File: config.mk
export PLATFORM = asap7
export DESIGN_NAME = byte_queue
export DESIGN_NICKNAME = d
export VERILOG_FILES = /design/src/rtl/byte_queue.sv
export SDC_FILE = /design/constraint.sdc
export NUM_CORES = 1
export LEC_CHECK = 0
export BUFFER_PORTS_ARGS = -buffer_cell BUFx2_ASAP7_75t_R
export CAP_MARGIN = 20
export CORE_MARGIN = 1
export CORE_UTILIZATION = 38
export CORNER = TC
export DETAILED_ROUTE_END_ITERATION = 7
export PLACE_DENSITY = 0.67
export SLEW_MARGIN = 10
export SYNTH_ARGS = -nofsm -noshare
export SYNTH_HDL_FRONTEND = slang
export SYNTH_SLANG_ARGS = --single-unit
File: constraint.sdc
# times in ps, capacitances in fF
create_clock -name clock_10KHz -period 290 [get_ports clock_10KHz]
set_input_delay 43.5 -clock clock_10KHz [delete_from_list [all_inputs] [get_ports clock_10KHz]]
set_output_delay 43.5 -clock clock_10KHz [all_outputs]
set_load 2 [all_outputs]
File: src/rtl/byte_queue.sv
// Circular byte FIFO behind the serial-to-byte deserializer: level-held enqueue
// with one-shot ack, edge-triggered dequeue, occupancy and sticky overflow status.
module byte_queue #(
  parameter int DEPTH = 8,
  parameter int WIDTH = 8
) (
  input  logic                       clock_10KHz,
  input  logic                       rst,
  input  logic [WIDTH-1:0]           data_in,
  input  logic                       enqueue_in,
  output logic                       enq_ack_out,
  input  logic                       dequeue_in,
  output logic [WIDTH-1:0]           data_out,
  output logic                       valid_out,
  output logic [$clog2(DEPTH):0]     len_out,
  output logic                       full_out,
  output logic                       empty_out,
  output logic                       overflow_out
);

  localparam int PW = $clog2(DEPTH);
  localparam int LW = PW + 1;

  logic [WIDTH-1:0] mem [DEPTH];
  logic [PW-1:0]    wr_ptr;
  logic [PW-1:0]    rd_ptr;
  logic [LW-1:0]    count;
  logic             arm;
  logic             deq_prev;

  logic             is_full;
  logic             is_empty;
  logic             enq_req;
  logic             deq_fire;
  logic             enq_fire;

  // Handshake: the producer holds enqueue_in high with data_in stable until it
  // sees enq_ack_out; the word is written at the edge before the ack pulse and
  // a new word is only taken after enqueue_in has been low for one edge.
  // A full queue still accepts when a dequeue frees the slot at the same edge.
  always_comb begin
    is_full  = (count == LW'(DEPTH));
    is_empty = (count == '0);
    enq_req  = enqueue_in && arm;
    deq_fire = dequeue_in && !deq_prev && !is_empty;
    enq_fire = enq_req && (!is_full || deq_fire);
  end

  assign len_out   = count;
  assign full_out  = is_full;
  assign empty_out = is_empty;

  always_ff @(posedge clock_10KHz) begin
    if (enq_fire) mem[wr_ptr] <= data_in;
  end

  always_ff @(posedge clock_10KHz) begin
    if (rst) begin
      wr_ptr       <= '0;
      rd_ptr       <= '0;
      count        <= '0;
      arm          <= 1'b1;
      deq_prev     <= 1'b0;
      data_out     <= '0;
      valid_out    <= 1'b0;
      enq_ack_out  <= 1'b0;
      overflow_out <= 1'b0;
    end else begin
      deq_prev    <= dequeue_in;
      enq_ack_out <= enq_fire;
      valid_out   <= deq_fire;

      if (enq_fire) begin
        wr_ptr <= wr_ptr + PW'(1);
        arm    <= 1'b0;
      end else if (!enqueue_in) begin
        arm <= 1'b1;
      end

      if (enq_req && is_full && !deq_fire) overflow_out <= 1'b1;

      if (deq_fire) begin
        data_out <= mem[rd_ptr];
        rd_ptr   <= rd_ptr + PW'(1);
      end

      if (enq_fire && !deq_fire)      count <= count + LW'(1);
      else if (deq_fire && !enq_fire) count <= count - LW'(1);
    end
  end

endmodule

======== Word-level counts from Yosys, hierarchy flattened ========
Memories as Yosys holds them, arrays and structs flattened. A register that Yosys moved wholly into a read port is not among the register bits.
Index checks and enable logic that the tools add are counted.
storage, ports and cells
  logic and storage cells ................. 37
  RAM bits ................................ 64
  output and inout bits ................... 17
  input bits .............................. 12
  memories ................................ 1
  bits in registers ....................... 15
memory list
  name  words  width  rd ports  clocked after memory_dff  write ports  RTL line  RTL
  mem   8      8      1         1                         1            24        logic [WIDTH-1:0] mem [DEPTH];
cells by class
  multiplexer cells ....................... 6
  reduce and logical (&&, ||, !) cells .... 16
  add/sub/neg operators ................... 4
  eq/ne operators ......................... 2
operator list
  cell                                                    count
  logical AND 1 bit                                       8
  two-way mux 4 bit                                       2
  adder 3 x 1 -> 3 bit (second input constant)            2
  zero test 1 bit                                         5
  adder 4 x 1 -> 4 bit (second input constant)            1
  equality test 4 bit (second input constant)             1
  zero test 4 bit                                         1
  two-way mux 1 bit                                       4
  subtractor 4 x 1 -> 4 bit (second input constant)       1
  inequality test 2 x 1 -> 1 bit (second input constant)  1
  nonzero test 2 bit                                      1
  logical OR 1 bit                                        1

======== Depth between registers and ports, before layout ========
Gate-level depths: netlist of run 1.
  word-level depth ........................ 9
  mapped depth ............................ 12
  depth with buffers taken out ............ 9

======== Worst setup path before layout of run 1 ========
Ideal clock, no wire load.
  kind .................................... flip-flop to flip-flop
  from .................................... register count[0] (netlist: len_out[0])
  to ...................................... register count[2] (netlist: len_out[2])
  cell stages (with the launch flop) ...... 12
  data required time ...................... 269.5 ps
  path buffers ............................ 2
  path slack .............................. -40.3 ps
  data arrival time ....................... 309.7 ps
  period minus slack after synthesis ...... 330.3 ps
  library setup time ...................... 20.5 ps
  cells stage by stage .................... DFFHQNx1 > AND4x1 > BUFx6f > OR2x6 > BUFx12f > INVx1 > OR3x1 > FAx1 > INVx1 > AND4x1 > OR3x1 > AOI21x1
on the way
  word-level cells in the longest chain between the ends .. 8
  elaborated cells between the ends (all ways) .. 16
  those cells by class .................... 2 x add/sub; 1 x eq/ne; 2 x mux; 11 x reduce/logical
RTL lines
  element                       RTL line  RTL
  start: declaration            27        logic [LW-1:0] count;
  start signal: assignment      87        if (enq_fire && !deq_fire) count <= count + LW'(1);
  start signal: assignment      88        else if (deq_fire && !enq_fire) count <= count - LW'(1);
  zero test 4 bit (*)           43        is_empty = (count == '0);
  net empty_out                 17        output logic empty_out,
  zero test 1 bit (*)           45        deq_fire = dequeue_in && !deq_prev && !is_empty;
  logical AND 1 bit (*)         45
  logical OR 1 bit              46        enq_fire = enq_req && (!is_full || deq_fire);
  logical AND 1 bit             46
  zero test 1 bit               88
  logical AND 1 bit             88
  nonzero test 2 bit (no line)  n/a
The timed path passes the listed nets; every way through them passes the cells marked *. The select of a mux whose other input is x is not followed.
A chain may end at the register's enable or synchronous reset.

======== Worst setup path after layout of run 1 ========
  from .................................... register count[0] (netlist: len_out[0])
  to ...................................... register count[2] (netlist: len_out[2])
on the way
  word-level cells in the longest chain between the ends .. 8
  elaborated cells between the ends (all ways) .. 16
  those cells by class .................... 2 x add/sub; 1 x eq/ne; 2 x mux; 11 x reduce/logical
RTL lines
  element
  parallel branches: the longest is 8 deep, another holds subtractor 4 x 1 -> 4 bit
Several ways; the timed one is not identified. The select of a mux whose other input is x is not followed.

==> results of run 1 <==
[cell families (layout without fill, tap and decap cells)]
kind of cell / count (synthesis) / in the layout / share of synthesized area [%]
AOI/OAI and AO/OA: 131 / 131 / 24.2
xor gates and xnor gates: 4 / 4 / 1.11
adders and majority gates: 1 / 1 / 0.338
buffers and inverters: 88 / 126 / 10.1
DFF: 87 / 87 / 42.0
and+or+nand+nor: 139 / 140 / 22.2
[how the worst min path moves through the flow]
stage	start	to	slack, ps	cells past startpoint
4_1_cts	rst	len_out[2]	2	3
3_5_place_dp	data_out[7]	data_out[7]	53	1
6_report	rst	len_out[2]	5	3
5_1_grt	rst	len_out[2]	0.3	3
2_1_floorplan	rst	len_out[2]	38	1
3_3_place_gp	data_out[6]	data_out[6]	52	1
[repair_timing]
| item | CTS | global route |
|---|---|---|
| endpoints found under the hold margin | 2 | 0 |
| gates resized for setup | 0 | 1 |
| hold buffers | 2 | 0 |
| setup endpoints to repair | 0 | 33 |
[metrics by stage]
| stage | total power, mW | TNS, ps | setup slack, ps |
|---|---|---|---|
| global placement | 0.850 | 0 | 3.73 |
| detailed placement | 0.854 | -0.251 | -0.126 |
| global route | 1.13 | -6.10 | -3.03 |
| floorplan | 0.807 | -53.4 | -34.3 |
| finish | 1.09 | 0 | 6.13 |
| CTS | 1.10 | 0 | 0.303 |
[power by group through the flow]
stage          Clock, mW  Combinational (mW)  Sequential [mW]
3_3_place_gp           0               0.325            0.525
4_1_cts            0.258               0.330            0.510
2_1_floorplan          0               0.288            0.519
3_5_place_dp           0               0.329            0.525
6_report           0.254               0.329            0.510
5_1_grt            0.268               0.346            0.514
[worst max-delay path: stages, from the launching register on]
cell,delay [ps]
DFFHQNx2,62
AND4x1,39
OR2x6,26
INVx3,6
OR3x1,31
FAx1,28
INVx1,14
AND4x1,21
OR3x1,33
AOI21x1,13
[flip-flops by register name, indices dropped and copies added, names as in the netlist]
| signal | cells |
|---|---|
| overflow_out | 1 |
| len_out | 4 |
| data_out | 8 |
| enq_ack_out | 1 |
| rd_ptr | 3 |
| wr_ptr | 3 |
| mem | 64 |
| deq_prev | 1 |
| arm | 1 |
| valid_out | 1 |
[routing by layer]
| layer | GRT usage (%) | vias up | wire, um |
|---|---|---|---|
| M1 | - | 1560 | - |
| M2 | 13.7 | 2019 | 456 |
| M4 | 2.36 | 23 | 62 |
| M6 | 0 | 0 | 0 |
| M5 | 1.83 | 0 | 23 |
| M3 | 12.2 | 120 | 496 |
| M7 | 0 | - | 0 |
[final cells by class]
class                           count  area (um^2)  area share (%)
Sequential cell                    87         25.4            38.1
Timing Repair Buffer               52         4.58            6.88
Tap cell                           92         2.68            4.03
Multi-Input combinational cell    276         29.1            43.7
Clock buffer                       16         2.14            3.22
Inverter                           58         2.68            4.03
[layout by cell type, fill, tap and decap left out, types with 2 or more instances in the layout]
cell type  instances
OA21x2            40
OR3x1              6
INVx2              2
INVx1             53
BUFx2             32
AOI211x1           8
INVx3              2
NOR2x1            34
AND3x1             5
DFFHQNx1          85
AO21x1            10
BUFx10             2
OAI22x1            8
BUFx6f             8
AO21x2            32
OR5x1              4
OA211x2           26
AND5x2             4
AND4x1             5
AND5x1             2
BUFx4              9
DFFHQNx2           2
BUFx4f             2
AND2x2             7
AOI21x1            2
OAI21x1            4
BUFx3             14
NAND2x1           68
==> results by group, run 1 <==
Global route
  • Vias in the first global route: 3478
  • First-pass GRT wire length: ~1.7 mm
  • Global route overflow: 0
  • Total GRT Usage: 6.19%
  • Largest net degree at the start of global routing: 35

Placed design
  • IO buf count: 28
  • RD Place Congestion: 0.534
  • Placed Cells: 562
  • Area of placed instances: ~64 um^2
  • HPWL Detailed: 733 um

Critical path
  • Crit path kind: register to register
  • Worst R2R Start: len_out[0]
  • Critical Path End: len_out[2]
  • Critical Path Start Type: register
  • Worst-path maximum fanout: 2
  • Arrival @ worst endpoint: roughly 340 ps
  • CP startpoint: len_out[0]
  • Crit end category: register
  • Reg2Reg Depth: 9
  • FF-to-FF End: len_out[2]
  • Worst EP required: around 340 ps
  • R2R Setup Slk: 6 ps

Synth
  • Most frequent cells after synthesis: DFFHQNx1, NAND2x1, INVx1
  • Largest cells by area after synthesis: DFFHQNx1, NAND2x1, OA21x2
  • Post-synthesis async set-or-reset flop share: 0%
  • Yosys top cell area share: between 40% and 50%
  • Synth Flop Type: DFFHQNx1
  • Seq cells post-synth: 87
  • Warnings from Yosys: 1
  • Seq/Total Area, Yosys: around two fifths
  • Area leader, netlist: DFFHQNx1
  • Syn Inst Count: 450
  • Most common cell in the netlist: DFFHQNx1
  • Distinct cells, synth: 35
  • Netlist Area Pre-Place: between 60 and 70 um^2
  • Synthesized area per cell: around 0.13 um^2
  • Syn nets: about 460

Power
  • Clock network power share: a little under a quarter
  • Logic pwr share: a little under a third
  • Sw power: between 0.3 and 0.4 mW
  • Switching Share: roughly 29%
  • Max IR drop VDD: between 3000 and 4000 uV
  • Leakage: around 60 nW
  • Pwr/cell area: between 15000 and 20000 nW/um^2
  • Sequential share of power: 46.7%
  • Internal Power: 0.780 mW

Finish
  • Nets: 497
  • Layout cell share with drive strength beyond 1: 39.1%
  • Finished Core Util: 42.6%
  • Non-Filler Instances: 581
  • # fillers: 749
  • Area grow syn2layout: 10.1%
  • Finished Cell Area: approximately 67 um^2
  • Antenna diode count: 0

STA
  • Final Cycle Share: slightly below 100%
  • Worst-margin pin slew: between 100 and 150 ps
  • RSZ-0062 raised after global routing: true
  • Setup violators final: 0
  • Pins Over Slew Limit: 0
  • Hold Fails Final Rpt: 0
  • Min cycle time layout: approximately 280 ps
  • Max-slew headroom: 66.2%
  • FMAX: between 3000 and 4000 MHz
  • Final hold slack: between 5 and 6 ps
  • Clk_skew: roughly 3.8 ps

CTS
  • CTS buffer count: 9
  • Post-CTS setup buffer count: 0
  • Clock sink total: 87
  • Root buf cell: BUFx4
  • H-tree Lvls: 3
  • CTS max path bufs: 2
  • Clk Latency, worst-skew pair: 64 ps
  • Worst-path clk slew: 24 ps
  • CTS tree: built

Floorplanning
  • # IOs: 29
  • Die W: roughly 15 um
  • Die Height: approximately 15 um
  • Initial core utilization: between 30% and 40%
  • Full die area: about 210 um^2
  • Row cnt: 46
  • Core Area: roughly 160 um^2

Routing
  • Drt pass-1 iters: 3
  • Detail-routed via count per cell: between 6 and 7
  • DRT iter0 DRCs: 124
  • Detailed Route WL: 1.04 mm
  • Remaining design rule violation count: 0
  • Routed len/inst: 1.79 um
  • DR vias: roughly 3700
  • Routed Antenna Nets: 0

Job
  • Max-capacitance violation count: 0

Outcome
  • Status: completed

Hold path
  • Worst hold path type: primary input to register
Power figures use the tool's default switching activity.
==> run 2: changes to the inputs <==
Settings changed: ABC_AREA set to 1.
==> run 2 against run 1 <==
Compared with the run above: synthesized cell count is 4.2% higher; sequential share of layout area is 1.0 points lower; sequential cell count unchanged; clock power fell by 10%; global-route usage up 0.45 points; critical path depth is 2 lower; first-iteration DRC count down 25%; area after synthesis is 1.8% higher; sequential power grew 5.1%; clock-buffer cell count down 2; final cell count up 3.8%; non-clock buffer count fell by 2; critical endpoint is now mem[4][0].
==> results by group, run 2 <==
Synth
  • Netlist Area Pre-Place: 61.6 um^2 (+1.8%)
  • Yosys top cell area share: 41.2% (-0.75 points)
  • Synth Flop Type: DFFHQNx1
  • Seq/Total Area, Yosys: 41.2% (-0.75 points)
  • Syn nets: 482 (+4.1%)
  • Most common cell in the netlist: DFFHQNx1
  • Most frequent cells after synthesis: DFFHQNx1, NAND2x1, OA21x2
  • Area leader, netlist: DFFHQNx1
  • Post-synthesis async set-or-reset flop share: 0% (unchanged)
  • Syn Inst Count: 469 (+4.2%)
  • Largest cells by area after synthesis: DFFHQNx1, NAND2x1, OA21x2
  • Distinct cells, synth: 23 (-34%)
  • Synthesized area per cell: 0.131 um^2 (-2.3%)
  • Warnings from Yosys: 1 (unchanged)
  • Seq cells post-synth: 87 (unchanged)

Power
  • Sequential share of power: 44.8% (-1.9 points)
  • Clock network power share: 19.1% (-4.1 points)
  • Leakage: 62.5 nW (+3.7%)
  • Sw power: 0.402 mW (+29%)
  • Pwr/cell area: 17500 nW/um^2 (+6.6%)
  • Internal Power: 0.794 mW (+1.8%)
  • Power, Total: 1.20 mW (+9.5%)
  • Max IR drop VDD: 4190 uV (+15%)
  • Logic pwr share: 36.1% (+6.0 points)
  • Switching Share: 33.6% (+5.1 points)

STA
  • Clk_skew: 4.48 ps (+0.721 ps)
  • Hold Fails Final Rpt: 0 (unchanged)
  • FMAX: 3520 MHz (-0.16%)
  • Max-slew headroom: 62.3% (-3.9 points)
  • Setup violators final: 0 (unchanged)
  • RSZ-0062 raised after global routing: true
  • Setup_tns: 0 ps (unchanged)
  • Min cycle time layout: 284 ps (+0.451 ps)
  • Pins Over Slew Limit: 0 (unchanged)
  • Final Cycle Share: 98.0% (+0.16 points)
  • Worst-margin pin slew: 121 ps (+12.3 ps)

Floorplanning
  • Row cnt: 46 (unchanged)
  • Initial core utilization: 39.1% (+0.36 points)
  • Die W: 14.7 um (+0.77%)
  • Core Area: 158 um^2 (+0.86%)
  • Die Height: 14.7 um (+0.77%)
  • Full die area: 217 um^2 (+1.6%)
  • # IOs: 29 (unchanged)

CTS
  • H-tree Lvls: 3 (unchanged)
  • Clock sink total: 87 (unchanged)
  • CTS max path bufs: 2 (unchanged)
  • CTS buffer count: 9 (unchanged)
  • Clk Latency, worst-skew pair: 66 ps (+2 ps)
  • CTS tree: built
  • Root buf cell: BUFx4
  • Worst-path clk slew: 26 ps (+2 ps)

Routing
  • DR vias: 3872 (+4.0%)
  • M2 WL: 465 um (+2.0%)
  • Routed Antenna Nets: 0 (unchanged)
  • DRT iter0 DRCs: 93 (-25%)
  • Detail-routed via count per cell: 6.42 (+0.23%)
  • Drt pass-1 iters: 3 (unchanged)
  • M4 wire length: 77 um (+24%)
  • Routed len/inst: 1.79 um (about the same)
  • Detailed Route WL: 1.08 mm (+3.8%)
  • Routed wl M3: 521 um (+5.0%)
  • Remaining design rule violation count: 0 (unchanged)

Finish
  • Layout cell share with drive strength beyond 1: 29.9% (-9.1 points)
  • Most frequent cells in the layout: DFFHQNx1, NAND2x1, OA21x2
  • Antenna diode count: 0 (unchanged)
  • Most flops, register: mem
  • # fillers: 747 (-0.27%)
  • Largest register FFs: 64 (unchanged)
  • Commonest non-fill, non-tap cell in the layout: DFFHQNx1
  • Nets: 520 (+4.6%)
  • Finished Cell Area: 68.4 um^2 (+2.8%)
  • Non-Filler Instances: 603 (+3.8%)
  • Area grow syn2layout: 11.2%

Critical path
  • Crit path kind: register to register
  • Worst-path maximum fanout: 16 (+14)
  • Crit end category: register
  • Worst EP required: 343 ps (-2 ps)
  • Critical Path Start Type: register
  • Arrival @ worst endpoint: 337 ps (about the same)

Hold path
  • Worst hold path type: primary input to register

Outcome
  • Status: completed

Global route
  • First-pass GRT wire length: 1.78 mm (+7.5%)
  • Global route overflow: 0 (unchanged)
  • Total GRT Usage: 6.64% (+0.45 points)
  • Largest net degree at the start of global routing: 45 (+29%)
  • Vias in the first global route: 3543 (+1.9%)

Placed design
  • IO buf count: 28 (unchanged)
  • RD Place Congestion: 0.544 (+1.9%)
  • HPWL Detailed: 728 um (-0.67%)
  • Placed Cells: 583 (+3.7%)
  • Area of placed instances: 66.1 um^2 (+3.0%)

Job
  • Max-capacitance violation count: 0 (unchanged)
[run 2: per-layer routing]
metal | global-route usage (%) | share of wire, %
M2 | 15.7 | 43
M3 | 12.6 | 48
M4 | 2.74 | 7.1
M5 | 1.39 | 1.3
M6 | 0 | 0
M7 | 0 | 0
[run 2: logic make-up (layout without fill, tap and decap cells)]
group	Yosys count	in the layout	share of synthesized area, %
compound gates	159	159	27.8
simple gates	159	159	23.9
flops	87	87	41.2
buf+inv	62	104	6.49
fa+ha+maj	1	1	0.332
xor+xnor	1	1	0.261
[run 2: worst max-delay path: stages (launching register included)]
cell,delay (ps)
DFFHQNx1,76
INVx5,17
NOR2x2,15
NAND2x2,11
OAI21x1,27
NOR2x2,34
NAND2x2,49
OA21x2,36
[run 2: worst paths after layout]
| check | from | endpoint | slack (ps) | depth (start not counted) |
|---|---|---|---|---|
| setup / recovery | len_out[2] | mem[4][0] | 6 | 7 |
| hold / removal | data_in[1] | mem[0][1] | 11 | 2 |
| setup reg to reg | len_out[2] | mem[4][0] | 6 | 7 |
| hold reg to reg | mem[1][5] | mem[1][5] | 65 | 2 |
[run 2: stage by stage]
stage / worst slack (ps) / util, % / hold WS (ps)
2_1_floorplan: -39.2 / - / 50.6
3_5_place_dp: 2.57 / 41.9 / 65.3
3_3_place_gp: 6.19 / 41.9 / 65.4
6_report: 5.68 / 43.4 / 10.5
5_1_grt: -8.28 / 43.4 / 5.77
4_1_cts: 4.50 / 43.1 / 8.03
[run 2: repair_timing]
| action | CTS | global route |
|---|---|---|
| hold endpoints to repair | 1 | 0 |
| gates resized for setup | 0 | 1 |
| hold buffers | 1 | 0 |
| setup buffers | 0 | 4 |
| setup endpoints to repair | 0 | 35 |
[run 2: cell type report]
cell class / count / area [um^2] / share of cell area (%)
sequential: 87 / 25.4 / 37.1
tap: 92 / 2.68 / 3.92
clock inverter: 1 / 0.0729 / 0.107
inverter: 39 / 1.76 / 2.58
timing repair buffer: 50 / 4.51 / 6.58
clock buffer: 14 / 1.76 / 2.58
multi-input combinational: 320 / 32.3 / 47.1
[run 2: power groups by stage]
| stage | registers [mW] | logic (mW) | clock network (mW) |
|---|---|---|---|
| 3_5_place_dp | 0.552 | 0.429 | 0 |
| 5_1_grt | 0.541 | 0.456 | 0.243 |
| 4_1_cts | 0.537 | 0.430 | 0.233 |
| 3_3_place_gp | 0.553 | 0.425 | 0 |
| 2_1_floorplan | 0.547 | 0.370 | 0 |
| 6_report | 0.536 | 0.432 | 0.228 |
==> run 3: changes to the inputs <==
Settings changed: GPL_TIMING_DRIVEN set to 0.
==> run 3 against run 2 <==
Compared with the run above: worst hold slack got worse by 0.056 ps; clock skew hardly changed; critical path depth shrank 1; first-iteration DRC count fell by 43%; sequential power is essentially flat; cell area increased by 4.5%; core utilization up 2.0 points; clock-buffer cell count shrank 1; combinational power is 4.6% higher; die area stayed put; critical path type unchanged.
==> results by group, run 3 (synthesis results as in run 2) <==
Global route
  • First-pass GRT wire length: 1.86 mm (+4.0%)
  • Global route overflow: 0 (unchanged)
  • Total GRT Usage: 7.06% (+0.42 points)
  • Largest net degree at the start of global routing: 16 (-64%)
  • Vias in the first global route: 3590 (+1.3%)

STA
  • Setup_tns: 0 ps (unchanged)
  • Clk_skew: 4.45 ps (-0.0293 ps)
  • Fin worst setup slack: 2.08 ps (-3.60 ps)
  • Final hold slack: 10.5 ps (-0.0563 ps)
  • Worst-margin pin slew: 124 ps (+3.94 ps)
  • Hold Fails Final Rpt: 0 (unchanged)
  • FMAX: 3470 MHz (-1.3%)
  • RSZ-0062 raised after global routing: true
  • Pins Over Slew Limit: 0 (unchanged)
  • Setup violators final: 0 (unchanged)
  • Final Cycle Share: 99.3% (+1.2 points)
  • Max-slew headroom: 61.1% (-1.2 points)
  • Min cycle time layout: 288 ps (+3.60 ps)

Routing
  • Routed wl M3: 545 um (+4.6%)
  • Routed Antenna Nets: 0 (unchanged)
  • Drt pass-1 iters: 4 (+1)
  • DR vias: 4011 (+3.6%)
  • M2 WL: 542 um (+17%)
  • M4 wire length: 95 um (+23%)
  • Detailed Route WL: 1.20 mm (+11%)
  • DRT iter0 DRCs: 53 (-43%)
  • Detail-routed via count per cell: 6.39 (-0.53%)
  • Routed len/inst: 1.91 um (+6.7%)
  • Remaining design rule violation count: 0 (unchanged)
  • Max Used Layer: M5

Critical path
  • Crit end category: register
  • Crit path kind: register to register
  • Slowest CP cell: DFFHQNx1
  • Arrival @ worst endpoint: 342 ps (+5 ps)
  • Critical Path Start Type: register
  • Worst EP required: 344 ps (+2 ps)
  • Critical Path Max Stage Delay: 75 ps (about the same)
  • Critical path cell sequence: NAND2x1 > OAI21x1 > BUFx3 > INVx1 > AO21x1 > AND3x1
  • Worst-path maximum fanout: 10 (-6)
  • R2R Setup Slk: 2 ps (-4 ps)

Placed design
  • Placed Cells: 588 (+0.86%)
  • Post-place setup slack: -60.5 ps (-63.1 ps)
  • IO buf count: 27 (-3.6%)
  • HPWL Detailed: 832 um (+14%)
  • RD Place Congestion: 0.538 (-1.0%)
  • Area of placed instances: 66.5 um^2 (+0.57%)

Job
  • Max-capacitance violation count: 0 (unchanged)

Finish
  • Commonest non-fill, non-tap cell in the layout: DFFHQNx1
  • Nets: 544 (+4.6%)
  • Finished Cell Area: 71.5 um^2 (+4.5%)
  • Antenna diode count: 0 (unchanged)
  • Layout cell share with drive strength beyond 1: 33.2% (+3.3 points)
  • Most flops, register: mem
  • Area grow syn2layout: 16.2%
  • Most frequent cells in the layout: DFFHQNx1, NAND2x1, OA21x2
  • Non-Filler Instances: 628 (+4.1%)
  • Largest register FFs: 64 (unchanged)

Floorplanning
  • Die W: 14.7 um (unchanged)
  • Die Height: 14.7 um (unchanged)
  • # IOs: 29 (unchanged)
  • Row cnt: 46 (unchanged)
  • Core Area: 158 um^2 (unchanged)
  • Full die area: 217 um^2 (unchanged)
  • Initial core utilization: 39.1% (unchanged)

Hold path
  • Worst hold path type: primary input to register

CTS
  • H-tree Lvls: 3 (unchanged)
  • CTS buffer count: 9 (unchanged)
  • Root buf cell: BUFx4
  • Worst-path clk slew: 29 ps (+2 ps)
  • Clock sink total: 87 (unchanged)
  • Clk Latency, worst-skew pair: 67 ps (about the same)
  • CTS tree: built
  • CTS max path bufs: 2 (unchanged)

Outcome
  • Status: completed

Power
  • Pwr/cell area: 17700 nW/um^2 (+1.2%)
  • Max IR drop VDD: 5090 uV (+22%)
  • Leakage: 68.9 nW (+10%)
[run 3: cell types whose count changed in the layout (fill, tap and decap cells not counted), sizes merged]
| cell | before | now |
|---|---|---|
| BUF | 64 | 87 |
| INV | 40 | 42 |
[run 3: report_power, final]
| part | total (mW) | internal, mW | switching, mW |
|---|---|---|---|
| clock network | 0.279 | 0.149 | 0.131 |
| logic | 0.452 | 0.213 | 0.239 |
| registers | 0.534 | 0.482 | 0.0518 |
[run 3: worst paths after layout]
kind                    from   endpoint  cells after the start
setup / recovery  len_out[2]  rd_ptr[2]                      6
hold / removal    data_in[3]  mem[3][3]                      2
setup reg to reg  len_out[2]  rd_ptr[2]                      6
hold reg to reg    mem[0][2]  mem[0][2]                      2
[run 3: routing by layer]
metal	track usage [%]	vias up
M7	0	-
M6	0	0
M5	1.37	0
M4	2.61	14
M3	12.9	147
M2	17.7	2210
M1	-	1640
[run 3: through the flow]
stage | utilization (%) | total power, mW
3_3_place_gp | 42.2 | 0.974
3_5_place_dp | 42.2 | 0.980
2_1_floorplan | - | 0.917
4_1_cts | 45.0 | 1.26
5_1_grt | 45.4 | 1.31
6_report | 45.4 | 1.27
[run 3: critical path: cells and delay by family, from the launching register on]
family	cells	cell delay, ps
flops	1	75
buf+inv	2	94
compound gates	2	50
simple gates	2	55
[run 3: cell type report]
| type | count | area, um^2 |
|---|---|---|
| Inverter | 39 | 1.79 |
| Clock inverter | 3 | 0.321 |
| Sequential cell | 87 | 25.4 |
| Buffer | 23 | 2.46 |
| Clock buffer | 13 | 2.07 |
| Fill cell | 807 | 86.1 |
| Timing Repair Buffer | 51 | 4.58 |
| Multi-Input combinational cell | 320 | 32.3 |
| Tap cell | 92 | 2.68 |
[run 3: repair_timing]
| action | 4_1_cts | 5_1_grt |
|---|---|---|
| setup buffers | 16 | 6 |
| pin swaps | 14 | 3 |
| endpoints found under the hold margin | 1 | 2 |
| setup endpoints to repair | 73 | 50 |
| gates resized for setup | 2 | 3 |
| hold buffers | 1 | 1 |
